### src/rtl/fp_pkg.sv
// fp_pkg: shared floating-point widths, constants and the sequencer state encoding.
package fp_pkg;
  localparam int FP_EXPONENT = 8;
  localparam int FP_MANTISSA = 23;
  localparam int FP_W = FP_EXPONENT + FP_MANTISSA + 1;
  localparam int FP_BIAS = (1 << (FP_EXPONENT - 1)) - 1;
  localparam logic [FP_W-1:0] POS_ZERO = '0;
  localparam logic [FP_W-1:0] QNAN = {1'b0, {FP_EXPONENT{1'b1}}, 1'b1, {(FP_MANTISSA - 1){1'b0}}};
  localparam logic [FP_EXPONENT-1:0] EXP_MAX = {FP_EXPONENT{1'b1}};
  typedef enum logic [2:0] {S_IDLE, S_ALIGN, S_ADD, S_NORM, S_DONE} state_e;
endpackage

### src/rtl/fp_mag_compare.sv
// fp_mag_compare: orders two IEEE words by magnitude (ties keep a as big) and returns the exponent gap.
module fp_mag_compare
  import fp_pkg::*;
#(
  parameter int EXPONENT = FP_EXPONENT,
  parameter int MANTISSA = FP_MANTISSA,
  localparam int W = EXPONENT + MANTISSA + 1
) (
  input  logic [W-1:0]        a_i,
  input  logic [W-1:0]        b_i,
  output logic [W-1:0]        big_o,
  output logic [W-1:0]        little_o,
  output logic [EXPONENT-1:0] dif_o
);
  logic swap;
  assign swap = b_i[W-2:0] > a_i[W-2:0];
  assign big_o = swap ? b_i : a_i;
  assign little_o = swap ? a_i : b_i;
  assign dif_o = big_o[W-2 -: EXPONENT] - little_o[W-2 -: EXPONENT];
endmodule

### src/rtl/fp_sub_seq.sv
// fp_sub_seq: handshaked sequential a-b with one-bit-per-cycle normalisation and truncation.
// Define FP_SUB_SPECIAL_EN to decode inf/NaN operands at capture and bypass straight to DONE.
module fp_sub_seq
  import fp_pkg::*;
#(
  parameter int EXPONENT = FP_EXPONENT,
  parameter int MANTISSA = FP_MANTISSA,
  localparam int W = EXPONENT + MANTISSA + 1
) (
  input  logic         clk,
  input  logic         rst,
  input  logic         in_valid,
  output logic         in_ready,
  input  logic [W-1:0] a,
  input  logic [W-1:0] b,
  output logic         out_valid,
  input  logic         out_ready,
  output logic [W-1:0] result,
  output logic         busy
);
  localparam logic [EXPONENT:0] EMAX = {1'b0, {EXPONENT{1'b1}}};
  function automatic logic [W-1:0] flush(input logic [W-1:0] x);
    return (x[W-2 -: EXPONENT] == '0) ? {x[W-1], {(W - 1){1'b0}}} : x;
  endfunction
  function automatic logic [MANTISSA+1:0] mant(input logic [W-1:0] x);
    return {1'b0, |x[W-2 -: EXPONENT], x[MANTISSA-1:0]};
  endfunction
  state_e state_q, state_d;
  logic [W-1:0] opa_q, opa_d, opb_q, opb_d, res_q, res_d, big, little;
  logic [EXPONENT-1:0] dif;
  logic [EXPONENT:0] exp_q, exp_d, exp_nx;
  logic [MANTISSA+1:0] big_q, big_d, lit_q, lit_d, sum_q, sum_d, sum_nx;
  logic sign_q, sign_d, vld_q, vld_d;
  fp_mag_compare #(.EXPONENT(EXPONENT), .MANTISSA(MANTISSA)) u_cmp (
    .a_i(opa_q), .b_i(opb_q), .big_o(big), .little_o(little), .dif_o(dif)
  );
  // A carry-out is folded in before the DONE decision so overflow sees the final exponent.
  assign exp_nx = sum_q[MANTISSA+1] ? exp_q + 1'b1 : exp_q;
  assign sum_nx = sum_q[MANTISSA+1] ? sum_q >> 1 : sum_q;
`ifdef FP_SUB_SPECIAL_EN
  logic a_max, b_max, sp_nan;
  assign a_max = &a[W-2 -: EXPONENT];
  assign b_max = &b[W-2 -: EXPONENT];
  assign sp_nan = (a_max && |a[MANTISSA-1:0]) || (b_max && |b[MANTISSA-1:0]) ||
                  (a_max && b_max && a[W-1] == b[W-1]);
`endif
  always_comb begin
    state_d = state_q;
    opa_d = opa_q;
    opb_d = opb_q;
    sign_d = sign_q;
    exp_d = exp_q;
    big_d = big_q;
    lit_d = lit_q;
    sum_d = sum_q;
    vld_d = vld_q;
    res_d = res_q;
    case (state_q)
      S_IDLE: if (in_valid) begin
        opa_d = flush(a);
        opb_d = flush({~b[W-1], b[W-2:0]});
        state_d = S_ALIGN;
`ifdef FP_SUB_SPECIAL_EN
        if (a_max || b_max) begin
          sign_d = sp_nan ? 1'b0 : (a_max ? a[W-1] : ~b[W-1]);
          exp_d = EMAX;
          sum_d = sp_nan ? {2'b0, 1'b1, {(MANTISSA - 1){1'b0}}} : '0;
          state_d = S_DONE;
        end
`endif
      end
      S_ALIGN: begin
        sign_d = big[W-1];
        exp_d = {1'b0, big[W-2 -: EXPONENT]};
        big_d = mant(big);
        lit_d = (int'(dif) > MANTISSA + 1) ? '0 : mant(little) >> dif;
        state_d = S_ADD;
      end
      S_ADD: begin
        sum_d = (big[W-1] == little[W-1]) ? big_q + lit_q : big_q - lit_q;
        state_d = S_NORM;
      end
      S_NORM: if (sum_q == '0) begin
        sign_d = 1'b0;
        exp_d = '0;
        state_d = S_DONE;
      end else if (sum_q[MANTISSA+1] || sum_q[MANTISSA]) begin
        exp_d = (exp_nx >= EMAX) ? EMAX : exp_nx;
        sum_d = (exp_nx >= EMAX) ? '0 : sum_nx;
        state_d = S_DONE;
      end else if (exp_q[EXPONENT:1] == '0) begin
        exp_d = '0;
        sum_d = '0;
        state_d = S_DONE;
      end else begin
        exp_d = exp_q - 1'b1;
        sum_d = sum_q << 1;
      end
      S_DONE: if (!vld_q) begin
        vld_d = 1'b1;
        res_d = {sign_q, exp_q[EXPONENT-1:0], sum_q[MANTISSA-1:0]};
      end else if (out_ready) begin
        vld_d = 1'b0;
        state_d = S_IDLE;
      end
      default: state_d = S_IDLE;
    endcase
  end
  always_ff @(posedge clk) begin
    if (rst) begin
      state_q <= S_IDLE;
      vld_q <= 1'b0;
      res_q <= POS_ZERO;
    end else begin
      state_q <= state_d;
      vld_q <= vld_d;
      res_q <= res_d;
    end
    opa_q <= opa_d;
    opb_q <= opb_d;
    sign_q <= sign_d;
    exp_q <= exp_d;
    big_q <= big_d;
    lit_q <= lit_d;
    sum_q <= sum_d;
  end
  assign in_ready = state_q == S_IDLE;
  assign busy = state_q != S_IDLE;
  assign out_valid = vld_q;
  assign result = res_q;
endmodule

### config.mk
export PLATFORM = ihp-sg13g2
export DESIGN_NAME = fp_sub_seq
export DESIGN_NICKNAME = d
export VERILOG_FILES = /design/src/rtl/fp_pkg.sv /design/src/rtl/fp_mag_compare.sv /design/src/rtl/fp_sub_seq.sv
export SDC_FILE = /design/constraint.sdc
export NUM_CORES = 1
export LEC_CHECK = 0
export BUFFER_PORTS_ARGS = -buffer_cell sg13g2_buf_2
export CORE_ASPECT_RATIO = 0.6
export CORE_MARGIN = 20
export CORE_UTILIZATION = 55
export CTS_CLUSTER_SIZE = 7
export DETAILED_ROUTE_END_ITERATION = 10
export PLACE_DENSITY = 0.75
export SLEW_MARGIN = 20
export SYNTH_ARGS = -nofsm -noshare
export SYNTH_HDL_FRONTEND = slang
export SYNTH_SLANG_ARGS = --single-unit
### constraint.sdc
create_clock -name clk -period 5.3 [get_ports clk]
set_input_delay 0.795 -clock clk [delete_from_list [all_inputs] [get_ports clk]]
set_output_delay 0.795 -clock clk [all_outputs]
set_load 0.02 [all_outputs]
==> flow_metrics.env, run 1 <==
export IMPL_post_place_ws_ps=2110
export IMPL_drtIter0Drc=987
export IMPL_wl_um=52900
export IMPL_drc_errors=0
export IMPL_cts_root_buf="buf_8"
export IMPL_cts_sinks=183
export IMPL_power_internal_uw=5440
export IMPL_viasPerCell=6.30
export IMPL_yosys_warnings=1
export IMPL_startpoint="opa_q[25]"
export IMPL_swShare_pct=38.5
export IMPL_crit_chain="xnor2_1 > nand3b_1 > nor4_2 > nand3_1 > nor4_2 > a21o_2 > nor2_2 > buf_1 > o21ai_1 > mux2_2 > xor2_1 > buf_1 > buf_1 > nand3_1 > o21ai_1"
export IMPL_critPathMaxFanout=8
export IMPL_final_cells=1962
export IMPL_cp_required_ps=5530
export IMPL_period_needed_ps=3310
export IMPL_status="complete, but fails checks"
export IMPL_synth_area_leaders="dfrbpq_1 36%, mux2_1 9.5%, nand2_1 5.3%, o21ai_1 4.8%, buf_1 4.4%"
export IMPL_route_metal4_wl_um=2170
export IMPL_slowest_stage="xor2_1"
export IMPL_fanout_violations=1
export IMPL_via_count=12400
export IMPL_grtUsageTotal_pct=10.6
export IMPL_synth_top_cell_area_share_pct=35.7
export IMPL_cap_violations=0
export IMPL_drive_gt1_share_pct=8.46
export IMPL_cts_hold_buf=0
export IMPL_syn_cell_area_mm2=0.0251
export IMPL_violations="fanout limit"
export IMPL_final_setup_skew_ps=12.5
export IMPL_die_area_mm2=0.0649
export IMPL_ys_types=40
export IMPL_dieHeight_um=206
export IMPL_final_nets=2023
export IMPL_crit_family="simple AND/OR/NAND/NOR gates"
export IMPL_seqPwrFrac_pct=31.2
export IMPL_grt_overflow=0
export IMPL_grt_first_pass_wirelength_um=82100
export IMPL_power_density_mw_per_mm2=322
export IMPL_maxSlewViolCount=0
export IMPL_coreArea_mm2=0.0448
export IMPL_power_frac_comb_pct=53.4
export IMPL_ys_ff_latch=183
export IMPL_cts_tree="done"
export IMPL_max_stage_delay_ps=340
export IMPL_max_slew_margin_rel_pct=78.7
export IMPL_yosysTopAreaCell="dfrbpq_1"
export IMPL_hold_violations=0
export IMPL_finalSetupViolCount=0
export IMPL_synthCells=1745
export IMPL_detail_route_antenna_nets=0
export IMPL_die_width_um=316
export IMPL_grt_start_max_net_pins=17
export IMPL_ioPinCount=103
export IMPL_wl_metal3_um=26400
export IMPL_gp_congestion=0.557
export IMPL_fin_ws_ps=1990
export IMPL_grt_antenna_before_repair=0
export IMPL_clock_fmax_ghz=0.302
export IMPL_dp_hpwl_um=42800
export IMPL_peakVddDrop_mv=5.53
export IMPL_p_leak_uw=1.23
export IMPL_crit_buf_inv=3
export IMPL_ctsResizeCount=0
export IMPL_tightest_slew_ps=533
export IMPL_synth_area_per_cell_um2=14.4
export IMPL_wl_per_cell_um=27.0
export IMPL_synth_seq_area_share_pct=35.7
export IMPL_hold_path_class="flop to flop"
export IMPL_worstHoldStart="result[29]"
export IMPL_first_pass_iters=5
export IMPL_switchingPower_uw=3410
export IMPL_worstSetupPathType="flop to flop"
export IMPL_io_buffers=102
export IMPL_arrival_ps=3540
export IMPL_start_util_pct=56.1
export IMPL_dp_cells=1904
export IMPL_post_route_period_util_pct=62.4
export IMPL_grt_pass1_vias=12400
export IMPL_critPathMostFrequentCell="buf_1"
export IMPL_post_cts_repair_setup_buffers=0
export IMPL_placed_cell_area_mm2=0.0259
export IMPL_htreeDepth=5
export IMPL_cts_buffers=49
export IMPL_clkTransAtPathRegs_ps=30
export IMPL_nWellTaps=0
export IMPL_final_setup_tns_ps=0
export IMPL_r2r_start="opa_q[25]"
export IMPL_endpoint_kind="flop"
export IMPL_top_layer="Metal5"
export IMPL_clkPwrFrac_pct=15.4
export IMPL_start_kind="flop"
export IMPL_syn_to_final_growth_pct=9.48
export IMPL_final_area_mm2=0.0275
export IMPL_wl_metal2_um=24000
export IMPL_reg2reg_slack_ps=1990
export IMPL_clockBufferDepth=3
export IMPL_rsz0062_at_grt="false"
export IMPL_clock_latency_ps=380
export IMPL_diodes=0
export IMPL_num_rows=43
[placed cells by master (no fill, tap or decap), types with 5 or more instances in the layout]
cell and n:
a221oi_1 38, nand3_1 41, a21o_1 30, buf_16 16, buf_1 115, mux4_1 13, nor4_1 21, inv_1 123
and3_1 8, a22oi_1 77, nand4_1 23, or2_1 12, buf_2 102, buf_8 33, nand3b_1 6, xor2_1 25
and2_1 29, and4_1 5, nor3_2 5, tiehi 183, nor2b_1 37, nand2_1 184, o21ai_1 134, nand2b_1 53
or4_1 6, nor2_1 101, nor3_1 33, or3_1 5, a21oi_1 114, mux2_1 132, xnor2_1 65, dfrbpq_1 183
[cell type report]
type,instances,area [um^2]
flip-flops and latches,183,8960
multi-input cells,1207,13300
clock inverters,9,49.0
fillers,2371,17300
clock buffers,49,1500
inverters,114,621
repair buffers,217,1760
tie cells,183,1330
[through the flow]
stage | util (%) | hold slack (ps) | power (uW)
5_1_grt | 61.4 | 312 | 9360
4_1_cts | 61.4 | 298 | 8760
3_3_place_gp | 57.9 | 283 | 7250
6_report | 61.4 | 295 | 8850
2_1_floorplan | - | 273 | 6740
3_5_place_dp | 57.9 | 290 | 7380
[power by group through the flow]
stage          clock network [uW]  registers, uW  logic, uW
2_1_floorplan                   0           2470       4280
3_3_place_gp                    0           2760       4490
3_5_place_dp                    0           2770       4600
4_1_cts                      1370           2760       4630
5_1_grt                      1430           2810       5120
6_report                     1360           2760       4720
[state kept, by name, summed over array words and instances, names as in the netlist]
| name | cells |
|---|---|
| result | 32 |
| lit_q | 24 |
| out_valid | 1 |
| state_q | 3 |
| opa_q | 32 |
| opb_q | 32 |
| sign_q | 1 |
| exp_q | 9 |
| big_q | 24 |
| sum_q | 25 |
[layer usage]
metal | global-route usage [%] | up-vias
Metal5 | 0.196 | -
Metal4 | 0.258 | 24
Metal3 | 19.4 | 433
Metal1 | - | 6301
Metal2 | 22.8 | 5601
[cells by family after synthesis]
logic type             share of synthesized area (%)
buffers and inverters                           11.4
multiplexers                                    11.6
AND/OR/NAND/NOR                                 19.8
XOR/XNOR                                        5.20
AO/OA/AOI/OAI                                   16.2
other                                         0.0289
flip-flops                                      35.7
[Yosys cell counts, drive strengths merged]
library cell    n
or2            12
nand3b          6
nor4           24
nand2b         53
a22oi          77
a21oi         117
or4             6
mux2          133
and3            8
xor2           25
a21o           31
a221oi         38
buf           239
xnor2          65
dfrbpq        183
nand3          41
inv           114
dlygate4sd2     1
tiehi           1
mux4           13
nor2          102
nor2b          37
nor3           38
or3             5
o21ai         134
and4            5
and2           29
nand4          23
nand2         185
[worst register-to-register path: stages, from the launching register on]
cell      delay (ps)
dfrbpq_1         290
xnor2_1          220
nand3b_1         170
nor4_2           260
nand3_1          250
nor4_2           210
a21o_2           150
nor2_2            60
buf_1            190
o21ai_1          140
mux2_2           150
xor2_1           340
buf_1            220
buf_1            160
nand3_1          230
o21ai_1          150
[final timing paths]
path | end | depth (start not counted)
worst min register to register | result[29] | 2
worst min-delay path | result[29] | 2
worst max-delay path | lit_q[19] | 15
worst max register to register | lit_q[19] | 15
(Power assumes the default switching activity.)
==> run 2, diff against run 1 <==
--- a/config.mk
+++ b/config.mk
@@ -5,6 +5,7 @@
 export SDC_FILE = /design/constraint.sdc
 export NUM_CORES = 1
 export LEC_CHECK = 0
+export ABC_AREA = 1
 export BUFFER_PORTS_ARGS = -buffer_cell sg13g2_buf_2
 export CORE_ASPECT_RATIO = 0.6
 export CORE_MARGIN = 20
==> constraint.sdc (replaced) <==
create_clock -name clk -period 3.15 [get_ports clk]
set_input_delay 0.4725 -clock clk [delete_from_list [all_inputs] [get_ports clk]]
set_output_delay 0.4725 -clock clk [all_outputs]
set_load 0.02 [all_outputs]
==> flow_metrics.env, run 2 <==
export IMPL_clock_latency_ps=380
export IMPL_ys_flop_type="dfrbpq_1"
export IMPL_synth_area_per_cell_um2=12.6
export IMPL_synthCells=1775
export IMPL_postLayoutCoreUtil_pct=70.4
export IMPL_gp_congestion=0.538
export IMPL_clockBufferDepth=3
export IMPL_ioPinCount=103
export IMPL_cts_sinks=183
export IMPL_fin_ws_ps=20.2
export IMPL_synth_most_common_cell="nand2_1"
export IMPL_die_area_mm2=0.0589
export IMPL_rsz0062_at_grt="true"
export IMPL_start_util_pct=56.9
export IMPL_post_place_ws_ps=-8.55
export IMPL_slowest_stage="dfrbpq_2"
export IMPL_synth_area_leaders="dfrbpq_1 40%, o21ai_1 10%, nand2_1 9.9%, nand3_1 6.7%, a21oi_1 5.7%"
export IMPL_htreeDepth=5
export IMPL_coreArea_mm2=0.0393
export IMPL_synth_seq_area_share_pct=40.1
export IMPL_ys_ff_latch=183
export IMPL_grt_first_pass_wirelength_um=79000
export IMPL_wl_per_cell_um=22.7
export IMPL_cts_buffers=49
export IMPL_yosysTopAreaCell="dfrbpq_1"
export IMPL_layout_commonest_cell="o21ai_1"
export IMPL_clkTransAtPathRegs_ps=30
export IMPL_cts_root_buf="buf_8"
export IMPL_ys_types=36
export IMPL_io_buffers=102
export IMPL_drtIter0Drc=629
export IMPL_endpoint_kind="flop"
export IMPL_dieHeight_um=196
export IMPL_dp_hpwl_um=40300
export IMPL_syn_cell_area_mm2=0.0224
export IMPL_die_width_um=300
export IMPL_worstSetupPathType="flop to flop"
export IMPL_clock_fmax_ghz=0.320
export IMPL_critPathMaxFanout=8
export IMPL_hold_violations=0
export IMPL_cp_required_ps=3410
export IMPL_post_route_period_util_pct=99.4
export IMPL_final_setup_skew_ps=6.65
export IMPL_final_setup_tns_ps=0
export IMPL_synth_top_cell_area_share_pct=40.1
export IMPL_nWellTaps=0
export IMPL_hold_ws_ps=240
export IMPL_max_slew_margin_rel_pct=77.3
export IMPL_tightest_slew_ps=570
export IMPL_start_kind="flop"
export IMPL_grt_pass1_vias=12700
export IMPL_via_count=12900
export IMPL_cts_tree="done"
export IMPL_arrival_ps=3390
export IMPL_first_pass_iters=4
export IMPL_finalSetupViolCount=0
export IMPL_drc_errors=0
export IMPL_final_nets=2318
export IMPL_yosys_warnings=1
export IMPL_diodes=0
export IMPL_detail_route_antenna_nets=0
export IMPL_wl_um=51100
export IMPL_num_rows=40
export IMPL_max_stage_delay_ps=200
export IMPL_grtUsageTotal_pct=11.0
export IMPL_viasPerCell=5.71
export IMPL_cap_violations=0
export IMPL_synth_commonest_cells="304 x nand2_1, 257 x o21ai_1, 225 x inv_1"
export IMPL_period_needed_ps=3130
export IMPL_syn_to_final_growth_pct=23.8
export IMPL_grt_start_max_net_pins=17
export IMPL_violations="fanout limit"
export IMPL_grt_antenna_before_repair=0
export IMPL_grt_overflow=0
export IMPL_hold_path_class="primary input to flop"
export IMPL_fanout_violations=1
export IMPL_critPathMostFrequentCell="nand2_2"
export IMPL_drive_gt1_share_pct=15.6
export IMPL_maxSlewViolCount=0
export IMPL_final_cell_mix="257 x o21ai_1, 244 x nand2_1, 228 x inv_1"
export IMPL_status="complete, but fails checks"
export IMPL_cts_hold_buf=0
==> run 2: cell types whose count changed after synthesis, sizes merged, moves of 123 or more <==
cell   previous run  this run
buf             239        98
inv             114       240
mux2            133         6
nand2           185       325
nand3            41       164
o21ai           134       257
==> run 2: through the flow <==
stage,instance area [um^2],std cells
after detailed placement,25200,2154
after global routing,27700,2257
after global placement,25200,2154
after floorplan,23700,1957
final,27700,2257
after CTS,26800,2213
==> run 2: what timing repair did <==
action	4_1_cts	5_1_grt
pin swaps	1	54
endpoints found under the setup margin	10	32
gates resized for setup	3	131
hold endpoints to repair	0	0
setup buffers	1	44
==> run 2: per-layer routing <==
| layer | vias up | routed length, um | global-route usage (%) |
|---|---|---|---|
| Metal5 | - | 227 | 0.175 |
| Metal4 | 13 | 1760 | 0 |
| Metal3 | 387 | 24800 | 20.1 |
| Metal2 | 5730 | 24400 | 24.1 |
| Metal1 | 6766 | - | - |
==> run 2: final cells by class <==
type / count / area (um^2)
clock buffers: 49 / 1500
flip-flops and latches: 183 / 8990
tie cells: 183 / 1330
repair buffers: 340 / 2820
multi-input cells: 1253 / 11600
fillers: 2018 / 11600
clock inverters: 9 / 49.0
inverters: 240 / 1370
==> run 2: critical path, delay by kind of cell, from the launching register on <==
kind            cells  cell delay, ps
compound gates      2             240
buf+inv             5             480
flops               1             200
simple gates       35            2060
==> run 2: cell families (layout without fill, tap and decap cells) <==
| group | count (synthesis) | in the layout | synth area share, % |
|---|---|---|---|
| flops | 183 | 183 | 40.1 |
| simple gates | 742 | 742 | 27.3 |
| compound gates | 451 | 451 | 18.9 |
| xor+xnor | 54 | 54 | 3.51 |
| buf+inv | 338 | 638 | 9.65 |
| mux | 6 | 6 | 0.487 |
| other cells | 1 | 183 | 0.0325 |
==> run 2: path summary, 6_finish.rpt <==
kind | from | endpoint | slack [ps] | cells after the start
worst max-delay path | opb_q[2] | lit_q[4] | 20 | 42
worst min-delay path | rst | state_q[1] | 240 | 2
worst max register to register | opb_q[2] | lit_q[4] | 20 | 42
worst min register to register | result[9] | result[9] | 280 | 2
Power of run 2 is not shown: default switching activity piles up to over one toggle a cycle in this logic, so the estimate is an artifact.
